### config.mk
export PLATFORM = asap7
export DESIGN_NAME = seg_display_mux
export DESIGN_NICKNAME = d
export VERILOG_FILES = /design/src/rtl/seg_display_mux.sv
export SDC_FILE = /design/constraint.sdc
export NUM_CORES = 1
export LEC_CHECK = 0
export BUFFER_PORTS_ARGS = -buffer_cell BUFx4_ASAP7_75t_R
export CAP_MARGIN = 10
export CORE_MARGIN = 1
export CORE_UTILIZATION = 51
export CORNER = TC
export DETAILED_ROUTE_END_ITERATION = 8
export GPL_TIMING_DRIVEN = 0
export HOLD_SLACK_MARGIN = 6.0
export PLACE_DENSITY_LB_ADDON = 0.05
export SETUP_SLACK_MARGIN = 50.0
export SLEW_MARGIN = 0
export SYNTH_ARGS = -nofsm -noshare
export SYNTH_HDL_FRONTEND = slang
export SYNTH_SLANG_ARGS = --single-unit
### constraint.sdc
# times in ps, capacitances in fF
create_clock -name clk -period 320 [get_ports clk]
set_clock_uncertainty 10 [all_clocks]
set_input_delay 16 -clock clk [delete_from_list [all_inputs] [get_ports clk]]
set_output_delay 16 -clock clk [all_outputs]
set_load 1 [all_outputs]
### src/rtl/seg_display_mux.sv
// Multiplexed NUM_DIGITS 7-segment driver: sequential double-dabble binary-to-BCD
// conversion, shared active-low segment bus and status modes (normal/blink/dash/blank).
module seg_display_mux #(
  parameter int NUM_DIGITS  = 4,
  parameter int BIN_W       = 11,
  parameter int REFRESH_DIV = 1000,
  parameter int BLINK_DIV   = 8,
  parameter int LZ_BLANK    = 1
) (
  input  logic                  clk,
  input  logic                  rst_n,
  input  logic [BIN_W-1:0]      number,
  input  logic                  load,
  input  logic [1:0]            redlight,
  output logic [6:0]            seg,
  output logic [NUM_DIGITS-1:0] an,
  output logic                  busy,
  output logic                  overflow
);

  // Scratch holds every digit BIN_W bits can produce, so overflow is visible above NUM_DIGITS.
  localparam int NAT_D = (BIN_W * 3) / 10 + 1;
  localparam int SD    = (NAT_D > NUM_DIGITS) ? NAT_D : NUM_DIGITS;
  localparam int CW    = $clog2(BIN_W + 1);
  localparam int RW    = $clog2(REFRESH_DIV);
  localparam int IW    = (NUM_DIGITS > 1) ? $clog2(NUM_DIGITS) : 1;
  localparam int BW    = (BLINK_DIV > 1) ? $clog2(BLINK_DIV) : 1;

  localparam logic [6:0] SEG_BLANK = 7'h7F;
  localparam logic [6:0] SEG_DASH  = 7'b0111111;

  typedef enum logic [1:0] {S_IDLE, S_SHIFT, S_COMMIT} state_e;

  state_e                          state_q;
  logic [BIN_W-1:0]                bin_q;
  logic [4*SD-1:0]                 bcd_q, bcd_d;
  logic [CW-1:0]                   cnt_q;
  logic [NUM_DIGITS-1:0][3:0]      disp_q;
  logic                            busy_q, ovf_q, ovf_d;

  logic [RW-1:0]                   refresh_q;
  logic [IW-1:0]                   idx_q;
  logic [BW-1:0]                   round_q;
  logic                            phase_q;
  logic [6:0]                      seg_q, seg_d;
  logic [NUM_DIGITS-1:0]           an_q, an_d;
  logic                            lz_blank;

  function automatic logic [6:0] decode(input logic [3:0] nib);
    case (nib)
      4'd0: decode = 7'h40;
      4'd1: decode = 7'h79;
      4'd2: decode = 7'h24;
      4'd3: decode = 7'h30;
      4'd4: decode = 7'h19;
      4'd5: decode = 7'h12;
      4'd6: decode = 7'h02;
      4'd7: decode = 7'h78;
      4'd8: decode = 7'h00;
      4'd9: decode = 7'h10;
      default: decode = SEG_BLANK;
    endcase
  endfunction

  // NOTE: every always_comb output gets a full default first so no latch is inferred.
  always_comb begin
    bcd_d = bcd_q;
    for (int i = 0; i < SD; i++) begin
      if (bcd_q[4*i +: 4] >= 4'd5) bcd_d[4*i +: 4] = bcd_q[4*i +: 4] + 4'd3;
    end
    bcd_d = {bcd_d[4*SD-2:0], bin_q[BIN_W-1]};
    ovf_d = |(bcd_q >> (4 * NUM_DIGITS));
  end

  // NOTE: sequential state uses non-blocking assignments only; the display registers
  // are reset too because a blank/zero display after reset is observable behaviour.
  always_ff @(posedge clk or negedge rst_n) begin
    if (!rst_n) begin
      state_q <= S_IDLE;
      bin_q   <= '0;
      bcd_q   <= '0;
      cnt_q   <= '0;
      disp_q  <= '0;
      busy_q  <= 1'b0;
      ovf_q   <= 1'b0;
    end else begin
      case (state_q)
        S_IDLE: begin
          if (load) begin
            bin_q   <= number;
            bcd_q   <= '0;
            cnt_q   <= '0;
            busy_q  <= 1'b1;
            state_q <= S_SHIFT;
          end
        end
        S_SHIFT: begin
          bcd_q <= bcd_d;
          bin_q <= bin_q << 1;
          cnt_q <= cnt_q + 1'b1;
          if (cnt_q == CW'(BIN_W - 1)) state_q <= S_COMMIT;
        end
        S_COMMIT: begin
          disp_q  <= bcd_q[4*NUM_DIGITS-1:0];
          ovf_q   <= ovf_d;
          busy_q  <= 1'b0;
          state_q <= S_IDLE;
        end
        default: state_q <= S_IDLE;
      endcase
    end
  end

  // Leading-zero blanking: digit idx is blank when it and every digit above it are zero.
  always_comb begin
    lz_blank = (idx_q != '0);
    for (int i = 0; i < NUM_DIGITS; i++) begin
      if (i >= int'(idx_q) && disp_q[i] != 4'd0) lz_blank = 1'b0;
    end
    an_d = ~(NUM_DIGITS'(1) << idx_q);
    if (redlight == 2'd3)                      seg_d = SEG_BLANK;
    else if (redlight == 2'd2 || ovf_q)        seg_d = SEG_DASH;
    else if (redlight == 2'd1 && !phase_q)     seg_d = SEG_BLANK;
    else if (LZ_BLANK != 0 && lz_blank)        seg_d = SEG_BLANK;
    else                                       seg_d = decode(disp_q[idx_q]);
  end

  always_ff @(posedge clk or negedge rst_n) begin
    if (!rst_n) begin
      refresh_q <= '0;
      idx_q     <= '0;
      round_q   <= '0;
      phase_q   <= 1'b1;
      seg_q     <= SEG_BLANK;
      an_q      <= '1;
    end else begin
      seg_q <= seg_d;
      an_q  <= an_d;
      if (refresh_q == RW'(REFRESH_DIV - 1)) begin
        refresh_q <= '0;
        if (idx_q == IW'(NUM_DIGITS - 1)) begin
          idx_q <= '0;
          if (round_q == BW'(BLINK_DIV - 1)) begin
            round_q <= '0;
            phase_q <= ~phase_q;
          end else begin
            round_q <= round_q + 1'b1;
          end
        end else begin
          idx_q <= idx_q + 1'b1;
        end
      end else begin
        refresh_q <= refresh_q + 1'b1;
      end
    end
  end

  assign seg      = seg_q;
  assign an       = an_q;
  assign busy     = busy_q;
  assign overflow = ovf_q;

endmodule

-- After elaboration in Yosys (flattened, before gate mapping)
Memories as Yosys holds them, arrays and structs flattened.
Index checks and enable logic that the tools add are counted.
Widths: inputs -> output; s select.
- add/sub/neg operators: 8
- magnitude comparators: 8
- equality and inequality tests: 11
- shift-type cells: 1
- muxes and demuxes: 28
- bitwise operators: 2
- reductions and logical operators: 18
- operators by type and width (cell ; number):
    $pmux 16 s2 ; 1
    $mux 7 ; 4
    $pmux 11 s2 ; 1
    $mux 4 ; 5
    $ge 4x3->1 const B ; 4
    $mux 16 ; 1
    $reduce_bool 4->1 ; 4
    $add 4x2->4 const B ; 3
    $mux 11 ; 1
    $add 10x1->10 const B ; 1
    $eq 10x10->1 const B ; 1
    $mux 10 ; 1
    $bmux 4 s2 ; 1
    $eq 2x2->1 const B ; 4
    $pmux 4 s2 ; 1
    $reduce_and 2->1 ; 4
    $mux 2 ; 3
    $mux 3 ; 2
    $reduce_bool 2->1 ; 3
    $mux 1 ; 5
    $add 4x1->4 const B ; 1
    $eq 2x1->1 const B ; 2
    $eq 4x4->1 const B ; 1
    $ge 1x2->1 const A ; 2
    other kinds (16) ; 20
- register bits after elaboration: 77
- bits in read-only memories: 112
- memories kept: 1
- memory list (memory ; depth ; bits a word ; rd ports ; clocked after memory_dff ; wr ports ; line ; RTL):
    (no name shown) ; 16 ; 7 ; 1 ; 0 ; 0 ; 50 ; case (nib)

-- Longest topological paths before layout
Gate-level depths: netlist of the first run.
- depth in word-level cells: 10
- depth in mapped cells: 7
- gate-level depth less buffers: 5

-- Least setup slack after synthesis of the first run
No wires, ideal clock.
- path type: reg2reg
- start: register refresh_q[0]
- end: register round_q[1]
- setup time: 18.9 ps
- arrival: 263.6 ps
- setup slack: 27.5 ps
- stages on the path, launching flop included: 6
- buffers on the path: 1
- period minus slack after synthesis: 292.5 ps
- cell sequence: DFFASRHQNx1 -> OR3x1 -> OR5x1 -> BUFx2 -> OR3x1 -> XOR2x2
- cells in the longest elaborated chain, start to end: 2
- RTL lines (element ; line ; RTL):
    from (decl) ; 41 ; logic [RW-1:0] refresh_q;
    from (signal assigned) ; 153 ; refresh_q <= refresh_q + 1'b1;
    $eq 10x10->1 ; 139 ; if (refresh_q == RW'(REFRESH_DIV - 1)) begin
    $reduce_and 2->1 (no source line) ; -- ;
    to (signal assigned) ; 147 ; round_q <= round_q + 1'b1;
    to (decl) ; 43 ; logic [BW-1:0] round_q;
Every way passes these cells.
A chain may end at the register's enable or synchronous reset.

-- Worst setup path after layout of the first run
- start: register idx_q[1]
- end: register seg_q[3] (netlist: seg[3])
- cells in the longest elaborated chain, start to end: 10
- RTL lines (element ; line ; RTL):
    from (decl) ; 42 ; logic [IW-1:0] idx_q;
    from (signal assigned) ; 150 ; idx_q <= idx_q + 1'b1;
    branches (longest 6 deep; another with $mem_v2 16x7) ; -- ;
    $mux 7 * ; 124 ; else if (LZ_BLANK != 0 && lz_blank) seg_d = SEG_BLANK;
    $mux 7 * ; 123 ; else if (redlight == 2'd1 && !phase_q) seg_d = SEG_BLANK;
    $mux 7 * ; 122 ; else if (redlight == 2'd2 || ovf_q) seg_d = SEG_DASH;
    $mux 7 * ; 121 ; if (redlight == 2'd3) seg_d = SEG_BLANK;
    named net seg_d[3] ; 45 ; logic [6:0] seg_q, seg_d;
    to (signal assigned) ; 137 ; seg_q <= seg_d;
    to (decl) ; 45 ;
Mark *: on every way through the listed nets, which the timed path passes. The select of a mux whose other input is x is not followed.

==> results of run 1 <==
==> kinds of logic after synthesis <==
family / Yosys count / share of synthesized area (%)
buffers and inverters: 69 / 7.10
adder cells (fa/ha/maj): 1 / 0.228
flip-flops: 77 / 50.6
AO/OA/AOI/OAI: 106 / 21.2
other: 2 / 0.152
XOR/XNOR: 14 / 3.89
AND/OR/NAND/NOR: 109 / 16.9
==> worst max-delay path: cells and delay by family, from the launching register on <==
family,cells,cell delay [ps]
AO/OA/AOI/OAI,3,124
AND/OR/NAND/NOR,2,45
buffers and inverters,2,46
flip-flops,1,69
==> worst min path at each step <==
stage                     to  slack (ps)
floorplan              an[0]         -21
global placement    bin_q[0]          37
detailed placement  bin_q[0]          39
CTS                 bin_q[1]          10
global route            busy           7
finish              bin_q[1]          13
==> area by class of cell <==
type	count	area (sq um)	share of cell area (%)
sequential	77	29.2	40.0
multi-input combinational	230	24.4	33.4
timing repair buffer	87	7.65	10.5
tie	78	3.41	4.67
buffer	25	2.64	3.61
tap	78	2.27	3.11
inverter	44	2.03	2.77
clock buffer	14	1.49	2.04
==> power breakdown <==
| group | switching, mW | internal, mW |
|---|---|---|
| clock network | 0.0914 | 0.0781 |
| logic | 0.264 | 0.279 |
| registers | 0.0727 | 0.365 |
| total | 0.428 | 0.722 |
==> timing repair <==
action,in CTS,in global routing
endpoints found under the setup margin,42,17
hold buffers,37,2
setup buffers,16,5
endpoints found under the hold margin,81,6
pin swaps,12,12
==> state kept, by name, summed over array words and instances (netlist names), 2 cells and up <==
| name | count |
|---|---|
| bin_q | 11 |
| cnt_q | 4 |
| round_q | 3 |
| bcd_q | 16 |
| disp_q | 16 |
| refresh_q | 10 |
| state_q | 2 |
| seg | 7 |
| an | 4 |
| idx_q | 2 |
==> layer usage <==
| layer | vias up | GRT usage (%) | wire [microns] |
|---|---|---|---|
| M5 | 0 | 2.22 | 17 |
| M7 | - | 0 | 0 |
| M2 | 2326 | 19.6 | 418 |
| M4 | 27 | 2.07 | 75 |
| M1 | 1545 | - | - |
| M6 | 0 | 0 | 0 |
| M3 | 177 | 16.3 | 529 |
==> cell usage after synthesis, types with 5 or more instances <==
master / n / share of area, %
DFFASRHQNx1: 77 / 51
INVx1: 43 / 3.3
NAND2x1: 39 / 5.9
AO21x1: 25 / 3.8
BUFx2: 19 / 2.4
AND3x1: 18 / 2.7
OA21x2: 17 / 3.0
NOR2x1: 16 / 2.4
OAI22x1: 15 / 3.8
OA211x2: 14 / 2.8
OR3x1: 13 / 2.0
AOI21x1: 11 / 2.2
XNOR2x2: 9 / 2.5
OAI21x1: 7 / 1.4
OR2x2: 7 / 1.1
AND2x2: 6 / 0.91
AO22x1: 5 / 1.1
AO32x1: 5 / 1.0
XOR2x2: 5 / 1.4
==> metrics by stage <==
step | instance area (sq um) | util (%) | hold WS [ps] | worst slack (ps) | total power [mW]
2_1_floorplan | 61.0 | - | -20.7 | 32.8 | 0.872
3_3_place_gp | 66.1 | 59.3 | 37.2 | 20.8 | 0.942
3_5_place_dp | 66.1 | 59.3 | 39.2 | 19.0 | 0.950
4_1_cts | 72.2 | 64.8 | 9.73 | 23.6 | 1.15
5_1_grt | 73.0 | 65.5 | 6.62 | 19.0 | 1.19
6_report | 73.0 | 65.5 | 13.2 | 20.7 | 1.15
==> summary.md, run 1 <==
| Metric | Value |
|---|---|
| Die area | approximately 160 sq um |
| Crit path time final | 299 ps |
| Detail Route Antenna Nets | 0 |
| Static leakage | 56.4 nW |
| GRT overflow | 0 |
| Drt wl/cell | 1.64 microns |
| Number of global-route vias before repair | about 3700 |
| IO Pins | 29 |
| Yosys cell types | 35 |
| Hold Crit Depth | 5 |
| Max-cap viol count | 0 |
| Die width | 12.6 microns |
| Setup TNS | 0 ps |
| Largest net degree at the start of global routing | 66 |
| Post-DP HPWL | 711 microns |
| Crit path launch | idx_q[1] |
| CP Cell Sequence | BUFx12 -> BUFx6f -> NAND2x1 -> OA211x2 -> OR4x1 -> AO221x2 -> AO221x2 |
| H-Tree Depth | 3 |
| Antenna diodes | 0 |
| Die Ht | roughly 13 microns |
| Core ar. | about 110 sq um |
| Worst r2r dst | seg[3] |
| Final Hold Fails | 0 |
| Max frequency | 3.34 GHz |
| Most Frequent Cell on Critical Path | AO221x2 |
| WP data required | 371 ps |
| Critical R2R Launch | idx_q[1] |
| I/O Buffers | 27 |
| Final setup fails | 0 |
| Clock Latency Late Sink | 64 ps |
| CP Capture Point | seg[3] |
| Sequential share of the synthesized area | 50.6% |
| Fillcell total | ~630 |
| First-pass GRT wire length | 1.72 mm |
| Via count | 4075 |
| DRC | 0 |
| Pwr/cell area | 15700 nW/um^2 |
| Max Slew Vio Count | 0 |
| Share of cells above drive strength 1 | 35.0% |
| Max IR drop VDD | 8.89 mV |
| Most frequent cells in the layout | DFFASRHQNx1, TIEHIx1, BUFx2, INVx1, NAND2x1 |
| CTS buffer count | 9 |
| Ys Warns | 1 |
| RSZ-0062 raised after global routing | true |
| GPL Wtd Cong | 0.554 |
| Gr usage total | 8.18% |
| Worst min path class | in2reg |
| Slowest cell delay on critical path | 69 ps |
| Worst-path clk slew | approximately 35 ps |
| R2R depth | 7 |
| Status | finished clean |
| Hold_sp | load |
| FP Rows | 39 |
| CP Class | reg2reg |
| Tightest Pin Transition | 127 ps |
| Clk root buf | BUFx2 |
| Critical Path AT | 350 ps |
| Ys async rst share | 100% |
| Finished Layout Cells | ~630 |
| Inst Count DP | 559 |
| Total wire length | 1.04 mm |
| Drt initial violations | 113 |
| CP endpoint kind | register |
| Final period util | 93.5% |
| Slew Limit Headroom | 60.2% |
| Via-to-Cell Ratio | 6.44 |
| CP Launch Type | register |
| Clk sinks | between 70 and 80 |
| CTS tree | done |
| Max FO, Critical Path | 6 |
| Synthesized area per cell | 0.153 sq um |
| Gate Count Post-Synth | 378 |
| Post-synth top flop | DFFASRHQNx1 |
| Worst R2R Setup Slack | 21 ps |
| Area grow syn2layout | 26.6% |
| Initial Util | 51.8% |
| Cell Area, Synth | 57.7 sq um |
| Clock buffer depth | 2 |
| #FFs+latches synth | 77 |
| Drt first pass iters | 4 |
| Critical-path top delay cell | DFFASRHQNx1 |
| Nets | 568 |
No activity file was read; power rests on OpenSTA's default activity.
==> inputs of run 2 (changes only) <==
--- a/config.mk
+++ b/config.mk
@@ -10,10 +10,12 @@
 export CORE_MARGIN = 1
 export CORE_UTILIZATION = 51
 export CORNER = TC
+export CTS_CLUSTER_SIZE = 10
 export DETAILED_ROUTE_END_ITERATION = 8
 export GPL_TIMING_DRIVEN = 0
 export HOLD_SLACK_MARGIN = 6.0
 export PLACE_DENSITY_LB_ADDON = 0.05
+export RECOVER_POWER = 100
 export SETUP_SLACK_MARGIN = 50.0
 export SLEW_MARGIN = 0
 export SYNTH_ARGS = -nofsm -noshare
==> summary.md, run 2 (synthesized netlist as in run 1, its figures left out) <==
| Metric | Value |
|---|---|
| CP Launch Type | register (unchanged) |
| Most common cell after layout, fill and taps aside | BUFx2 |
| Via-to-Cell Ratio | 6.34 (was 6.44) |
| M3 Use GR | 16.3% (unchanged) |
| Number of global-route vias before repair | 3688 (unchanged) |
| Max FO, Critical Path | 6 (unchanged) |
| Fillcell total | 639 (was 627) |
| Post-layout util | 64.8% (was 65.5%) |
| WP data required | 371 ps (about the same) |
| Gr usage total | 8.18% (unchanged) |
| GRT M2 Usage | 19.6% (unchanged) |
| Finished Layout Cells | 633 (unchanged) |
| Clock Latency Late Sink | 64 ps (about the same) |
| Clk root buf | BUFx2 (unchanged) |
| Register area | 29.2 sq um (unchanged) |
| Nets | 568 (unchanged) |
| Die width | 12.6 microns (unchanged) |
| Tightest Pin Transition | 304 ps (was 127 ps) |
| Slowest cell delay on critical path | 68 ps (was 69 ps) |
| Antenna diodes | 0 (unchanged) |
| Sequential share of power | 38.4% (was 38.0%) |
| Via count | 4012 (was 4075) |
| CP Cell Sequence | BUFx12 -> BUFx2 -> NAND2x1 -> OA211x2 -> OR4x1 -> AO221x1 -> AO221x2 (was BUFx12 -> BUFx6f -> NAND2x1 -> OA211x2 -> OR4x1 -> AO221x2 -> AO221x2) |
| Clock buffer depth | 2 (unchanged) |
| Die area | 160 sq um (unchanged) |
| CTS buffer count | 9 (unchanged) |
| Core ar. | 111 sq um (unchanged) |
| Static leakage | 53.9 nW (was 56.4 nW) |
| Drt first pass iters | 4 (unchanged) |
| GPL Wtd Cong | 0.554 (unchanged) |
| Final period util | 95.1% (was 93.5%) |
| Max-cap viol count | 0 (unchanged) |
| Clk sinks | 77 (unchanged) |
| Crit path time final | 304 ps (was 299 ps) |
| M4 Track Usage GR | 2.07% (unchanged) |
| DRC | 0 (unchanged) |
| Setup TNS | 0 ps (unchanged) |
| FP Rows | 39 (unchanged) |
| Share of cells above drive strength 1 | 34.4% (was 35.0%) |
| Int Power | 0.714 mW (was 0.722 mW) |
| GRT overflow | 0 (unchanged) |
| Die Ht | 12.6 microns (unchanged) |
| H-Tree Depth | 3 (unchanged) |
| Status | finished clean (unchanged) |
| RSZ-0062 raised after global routing | true (unchanged) |
| CP endpoint kind | register (unchanged) |
| Area grow syn2layout | 25.3% (was 26.6%) |
| Combinational Power Share | 46.8% (was 47.2%) |
| Total wire length | 1.04 mm (about the same) |
| Worst R2R Setup Slack | 16 ps (was 21 ps) |
| First-pass GRT wire length | 1.72 mm (unchanged) |
| Switching power | 0.425 mW (was 0.428 mW) |
| Most frequent cells in the layout | BUFx2, DFFASRHQNx1, TIEHIx1, INVx1, NAND2x1 (was DFFASRHQNx1, TIEHIx1, BUFx2, INVx1, NAND2x1) |
| Slew Limit Headroom | 5.09% (was 60.2%) |
| Critical Path AT | 355 ps (was 350 ps) |
| Final Hold Fails | 0 (unchanged) |
| Post-DP HPWL | 711 microns (unchanged) |
| Inst Count DP | 559 (unchanged) |
| Worst min path class | in2reg (unchanged) |
| CP Class | reg2reg (unchanged) |
| Detail Route Antenna Nets | 0 (unchanged) |
| Clock power share | 14.9% (was 14.7%) |
| Pre-CTS WS | 19.0 ps (unchanged) |
| Worst hold slack | 12.3 ps (was 13.2 ps) |
| Initial Util | 51.8% (unchanged) |
| Drt initial violations | 84 (was 113) |
| I/O Buffers | 27 (unchanged) |
| Worst-path clk slew | 36 ps (was 35 ps) |
| Largest net degree at the start of global routing | 66 (unchanged) |
| Max frequency | 3.29 GHz (was 3.34 GHz) |
| Busiest grt layer | M2 (unchanged) |
| Final worst setup slack | 15.8 ps (was 20.7 ps) |
| Biggest regs | bcd_q (16), disp_q (16), bin_q (11) (unchanged) |
| IO Pins | 29 (unchanged) |
| Sw frac | 37.3% (was 37.2%) |
| Area of the multi-input gates | 24.3 sq um (was 24.4 sq um) |
| Drt wl/cell | 1.64 microns (about the same) |
| Final setup fails | 0 (unchanged) |
| Critical-path top delay cell | DFFASRHQNx1 (unchanged) |
| Max Slew Vio Count | 0 (unchanged) |
| Max IR drop VDD | 8.62 mV (was 8.89 mV) |
| Pwr/cell area | 15800 nW/um^2 (was 15700 nW/um^2) |
| CTS tree | done (unchanged) |
run 2: critical path: cells and delay by family (launching register included):
kind,cells,cell delay (ps)
AO/OA/AOI/OAI,3,124
AND/OR/NAND/NOR,2,48
flip-flops,1,68
buffers and inverters,2,50
run 2: per-layer routing:
layer	part of all wire (%)	wire length [microns]
M3	51	531
M6	0	0
M2	40	414
M5	1.6	17
M4	7.4	77
M7	0	0
run 2: cell type report:
class | instances | area share, %
multi-input cells | 230 | 33.6
well taps | 78 | 3.15
flip-flops and latches | 77 | 40.4
plain buffers | 25 | 3.15
inverters | 44 | 2.76
clock buffers | 14 | 2.06
tie cells | 78 | 4.72
repair buffers | 87 | 10.1
run 2: power by group through the flow:
stage | logic (mW) | registers [mW] | clock network [mW]
5_1_grt | 0.560 | 0.443 | 0.182
2_1_floorplan | 0.438 | 0.434 | 0
3_3_place_gp | 0.498 | 0.444 | 0
6_report | 0.533 | 0.437 | 0.169
3_5_place_dp | 0.505 | 0.446 | 0
4_1_cts | 0.537 | 0.437 | 0.172
run 2: stage by stage:
| step | total power [mW] | cell area [sq um] |
|---|---|---|
| final | 1.14 | 72.2 |
| after CTS | 1.15 | 72.2 |
| after floorplan | 0.872 | 61.0 |
| after detailed placement | 0.950 | 66.1 |
| after global routing | 1.18 | 72.2 |
| after global placement | 0.942 | 66.1 |
run 2: path summary, 6_finish.rpt:
| check | startpoint | end | cells after the start |
|---|---|---|---|
| worst max register to register | idx_q[1] | seg[3] | 7 |
| max in group asynchronous | rst_n | bcd_q[12] | 6 |
| worst max-delay path | idx_q[1] | seg[3] | 7 |
| worst min-delay path | load | bin_q[1] | 5 |
| worst min register to register | bin_q[10] | bcd_q[0] | 1 |
| min in group asynchronous | rst_n | an[1] | 6 |
run 2: repair_timing:
item,CTS,global route
hold buffers,37,2
pin swaps,12,12
hold endpoints to repair,81,6
endpoints found under the setup margin,42,17
setup buffers,16,5
==> inputs of run 3 (changes only) <==
--- a/config.mk
+++ b/config.mk
@@ -5,11 +5,12 @@
 export SDC_FILE = /design/constraint.sdc
 export NUM_CORES = 1
 export LEC_CHECK = 0
+export ABC_AREA = 1
 export BUFFER_PORTS_ARGS = -buffer_cell BUFx4_ASAP7_75t_R
 export CAP_MARGIN = 10
-export CORE_MARGIN = 1
 export CORE_UTILIZATION = 51
 export CORNER = TC
+export CTS_BUF_LIST = BUFx4_ASAP7_75t_R BUFx8_ASAP7_75t_R BUFx16f_ASAP7_75t_R
 export CTS_CLUSTER_SIZE = 10
 export DETAILED_ROUTE_END_ITERATION = 8
 export GPL_TIMING_DRIVEN = 0
==> summary.md, run 3 <==
| Metric | Value |
|---|---|
| FP Rows | 39 (unchanged) |
| Drt initial violations | 92 (was 84) |
| Crit path time final | 287 ps (was 304 ps) |
| Worst hold slack | 9.06 ps (was 12.3 ps) |
| Worst path bufs/invs | 1 (was 2) |
| Final period util | 89.6% (was 95.1%) |
| Initial Util | 52.6% (was 51.8%) |
| I/O Buffers | 27 (unchanged) |
| CP Cell Sequence | BUFx2 -> AOI21x1 -> NOR2x1 -> AOI21x1 -> NOR3x1 -> NAND2x1 (was BUFx12 -> BUFx2 -> NAND2x1 -> OA211x2 -> OR4x1 -> AO221x1 -> AO221x2) |
| #FFs+latches synth | 77 (unchanged) |
| Setup TNS | 0 ps (unchanged) |
| Detail Route M3 WL | 541 microns (was 531 microns) |
| IO Pins | 29 (unchanged) |
| Synth cell count leaders | DFFASRHQNx1, INVx1, NAND2x1, NOR2x1, AO21x1 (was DFFASRHQNx1, INVx1, NAND2x1, AO21x1, BUFx2) |
| RSZ-0062 raised after global routing | true (unchanged) |
| Antenna diodes | 0 (unchanged) |
| Clk root buf | BUFx4 (was BUFx2) |
| Die width | 12.8 microns (was 12.6 microns) |
| Clk sinks | 77 (unchanged) |
| Post-synth top area share | 48.8% (was 50.6%) |
| Max Slew Vio Count | 0 (unchanged) |
| Post-layout util | 63.9% (was 64.8%) |
| WP data required | 354 ps (was 371 ps) |
| Max FO, Critical Path | 10 (was 6) |
| Final setup fails | 0 (unchanged) |
| Total wire length | 1.02 mm (was 1.04 mm) |
| Via-to-Cell Ratio | 6.05 (was 6.34) |
| Most frequent cells in the layout | DFFASRHQNx1, TIEHIx1, INVx1, NAND2x1, BUFx2 (was BUFx2, DFFASRHQNx1, TIEHIx1, INVx1, NAND2x1) |
| Slowest cell delay on critical path | 73 ps (was 68 ps) |
| Pwr/cell area | 15000 nW/um^2 (was 15800 nW/um^2) |
| Critical-path top delay cell | DFFASRHQNx1 (unchanged) |
| CP Class | reg2reg (unchanged) |
| Cell Area, Synth | 59.9 sq um (was 57.7 sq um) |
| Via count | 3951 (was 4012) |
| Tightest Pin Transition | 296 ps (was 304 ps) |
| Slew Limit Headroom | 7.49% (was 5.09%) |
| Clock Latency Late Sink | 63 ps (was 64 ps) |
| Finished Layout Cells | 653 (was 633) |
| Yosys cell types | 33 (was 35) |
| H-Tree Depth | 3 (unchanged) |
| Clock buffer depth | 2 (unchanged) |
| Most Frequent Cell on Critical Path | AOI21x1 |
| Number of global-route vias before repair | 3725 (was 3688) |
| Status | finished clean (unchanged) |
| Pre-CTS WS | 36.6 ps (was 19.0 ps) |
| Final Hold Fails | 0 (unchanged) |
| Area contributors post-synth | DFFASRHQNx1, NAND2x1, NOR2x1, INVx1, OAI21x1 (was DFFASRHQNx1, NAND2x1, AO21x1, OAI22x1, INVx1) |
| Drt wl/cell | 1.56 microns (was 1.64 microns) |
| Inst Count DP | 597 (was 559) |
| Detail Route Antenna Nets | 0 (unchanged) |
| Largest delay contributor family on the critical path | simple AND/OR/NAND/NOR gates (was compound AO/OA/AOI/OAI gates) |
| Post-DP HPWL | 739 microns (was 711 microns) |
| Area after DPL | 68.2 sq um (was 66.1 sq um) |
| Worst min path class | in2reg (unchanged) |
| Share of cells above drive strength 1 | 23.8% (was 34.4%) |
| CP Launch Type | register (unchanged) |
| CP endpoint kind | register (unchanged) |
| Gate Count Post-Synth | 416 (was 378) |
| Final Total Pwr | 1.09 mW (was 1.14 mW) |
| Post-route cell area | 72.7 sq um (was 72.2 sq um) |
| GPL Wtd Cong | 0.528 (was 0.554) |
| M2 wire length | 392 microns (was 414 microns) |
| Die area | 165 sq um (was 160 sq um) |
| Ys async rst share | 100% (unchanged) |
| Biggest regs | bcd_q (16), disp_q (16), bin_q (11) (unchanged) |
| Largest net degree at the start of global routing | 66 (unchanged) |
| Ys Warns | 1 (unchanged) |
| Area grow syn2layout | 21.4% (was 25.3%) |
| Static leakage | 50.9 nW (was 53.9 nW) |
| Final worst setup slack | 33.2 ps (was 15.8 ps) |
| Critical Path AT | 321 ps (was 355 ps) |
| Drt first pass iters | 4 (unchanged) |
| First-pass GRT wire length | 1.73 mm (was 1.72 mm) |
| Worst-path clk slew | 22 ps (was 36 ps) |
| CTS buffer count | 9 (unchanged) |
| GRT overflow | 0 (unchanged) |
| Max IR drop VDD | 8.29 mV (was 8.62 mV) |
| Core ar. | 114 sq um (was 111 sq um) |
| Nets | 587 (was 568) |
| Most frequent cell after synthesis | DFFASRHQNx1 (unchanged) |
| CTS tree | done (unchanged) |
| Cell taking the most area after synthesis | DFFASRHQNx1 (unchanged) |
| DRC | 0 (unchanged) |
| Fillcell total | 606 (was 639) |
| M4 WL | 63 microns (was 77 microns) |
| Gr usage total | 8.08% (was 8.18%) |
| Max frequency | 3.49 GHz (was 3.29 GHz) |
| Die Ht | 12.8 microns (was 12.6 microns) |
| Post-synth top flop | DFFASRHQNx1 (unchanged) |
| Synthesized area per cell | 0.144 sq um (was 0.153 sq um) |
| Max-cap viol count | 0 (unchanged) |
| Sequential share of the synthesized area | 48.8% (was 50.6%) |
[run 3: what timing repair did]
action | in CTS | in global routing
pin swaps | 4 | 3
hold endpoints to repair | 85 | 1
setup buffers | 2 | 4
endpoints found under the setup margin | 6 | 10
hold buffers | 34 | 1
[run 3: final timing paths]
| check | cells after the start | startpoint | to | slack [ps] |
|---|---|---|---|---|
| min in group asynchronous | 5 | rst_n | seg[2] | 22 |
| hold / removal | 4 | number[9] | bin_q[9] | 9 |
| setup / recovery | 6 | idx_q[1] | seg[0] | 33 |
| max in group asynchronous | 5 | rst_n | cnt_q[1] | 173 |
| hold reg to reg | 0 | refresh_q[0] | refresh_q[0] | 42 |
| setup reg to reg | 6 | idx_q[1] | seg[0] | 33 |
[run 3: layout make-up]
type / instances / area [sq um] / share of cell area, %
clock inverter: 2 / 0.117 / 0.161
sequential: 77 / 29.2 / 40.2
tap: 78 / 2.27 / 3.13
multi-input combinational: 247 / 25.7 / 35.3
inverter: 77 / 3.46 / 4.76
timing repair buffer: 68 / 5.85 / 8.05
tie: 78 / 3.41 / 4.70
buffer: 13 / 1.30 / 1.79
clock buffer: 13 / 1.40 / 1.93
[run 3: logic make-up after synthesis]
kind of cell / after synthesis / synth area share (%)
AOI/OAI and AO/OA: 97 / 18.5
DFF: 77 / 48.8
xor gates and xnor gates: 12 / 3.22
buffers and inverters: 90 / 7.97
other: 2 / 0.146
and+or+nand+nor: 138 / 21.4
[run 3: routing by layer]
metal  up-vias  GRT usage (%)  share of wire, %
M7           -              0                 0
M6           0              0                 0
M5           0           2.31               2.3
M4          27           2.21               6.2
M3         150           17.0                53
M2        2206           18.1                38
M1        1568              -                 -
[run 3: worst register-to-register path: stages (launching register included)]
cell,delay [ps]
DFFASRHQNx1,73
BUFx2,50
AOI21x1,28
NOR2x1,24
AOI21x1,24
NOR3x1,37
NAND2x1,22
[run 3: where the power goes]
group / switching [mW] / leakage (nW) / internal, mW
Clock: 0.0913 / 1.77 / 0.0789
Combinational: 0.258 / 36.4 / 0.233
Sequential: 0.0699 / 12.8 / 0.357
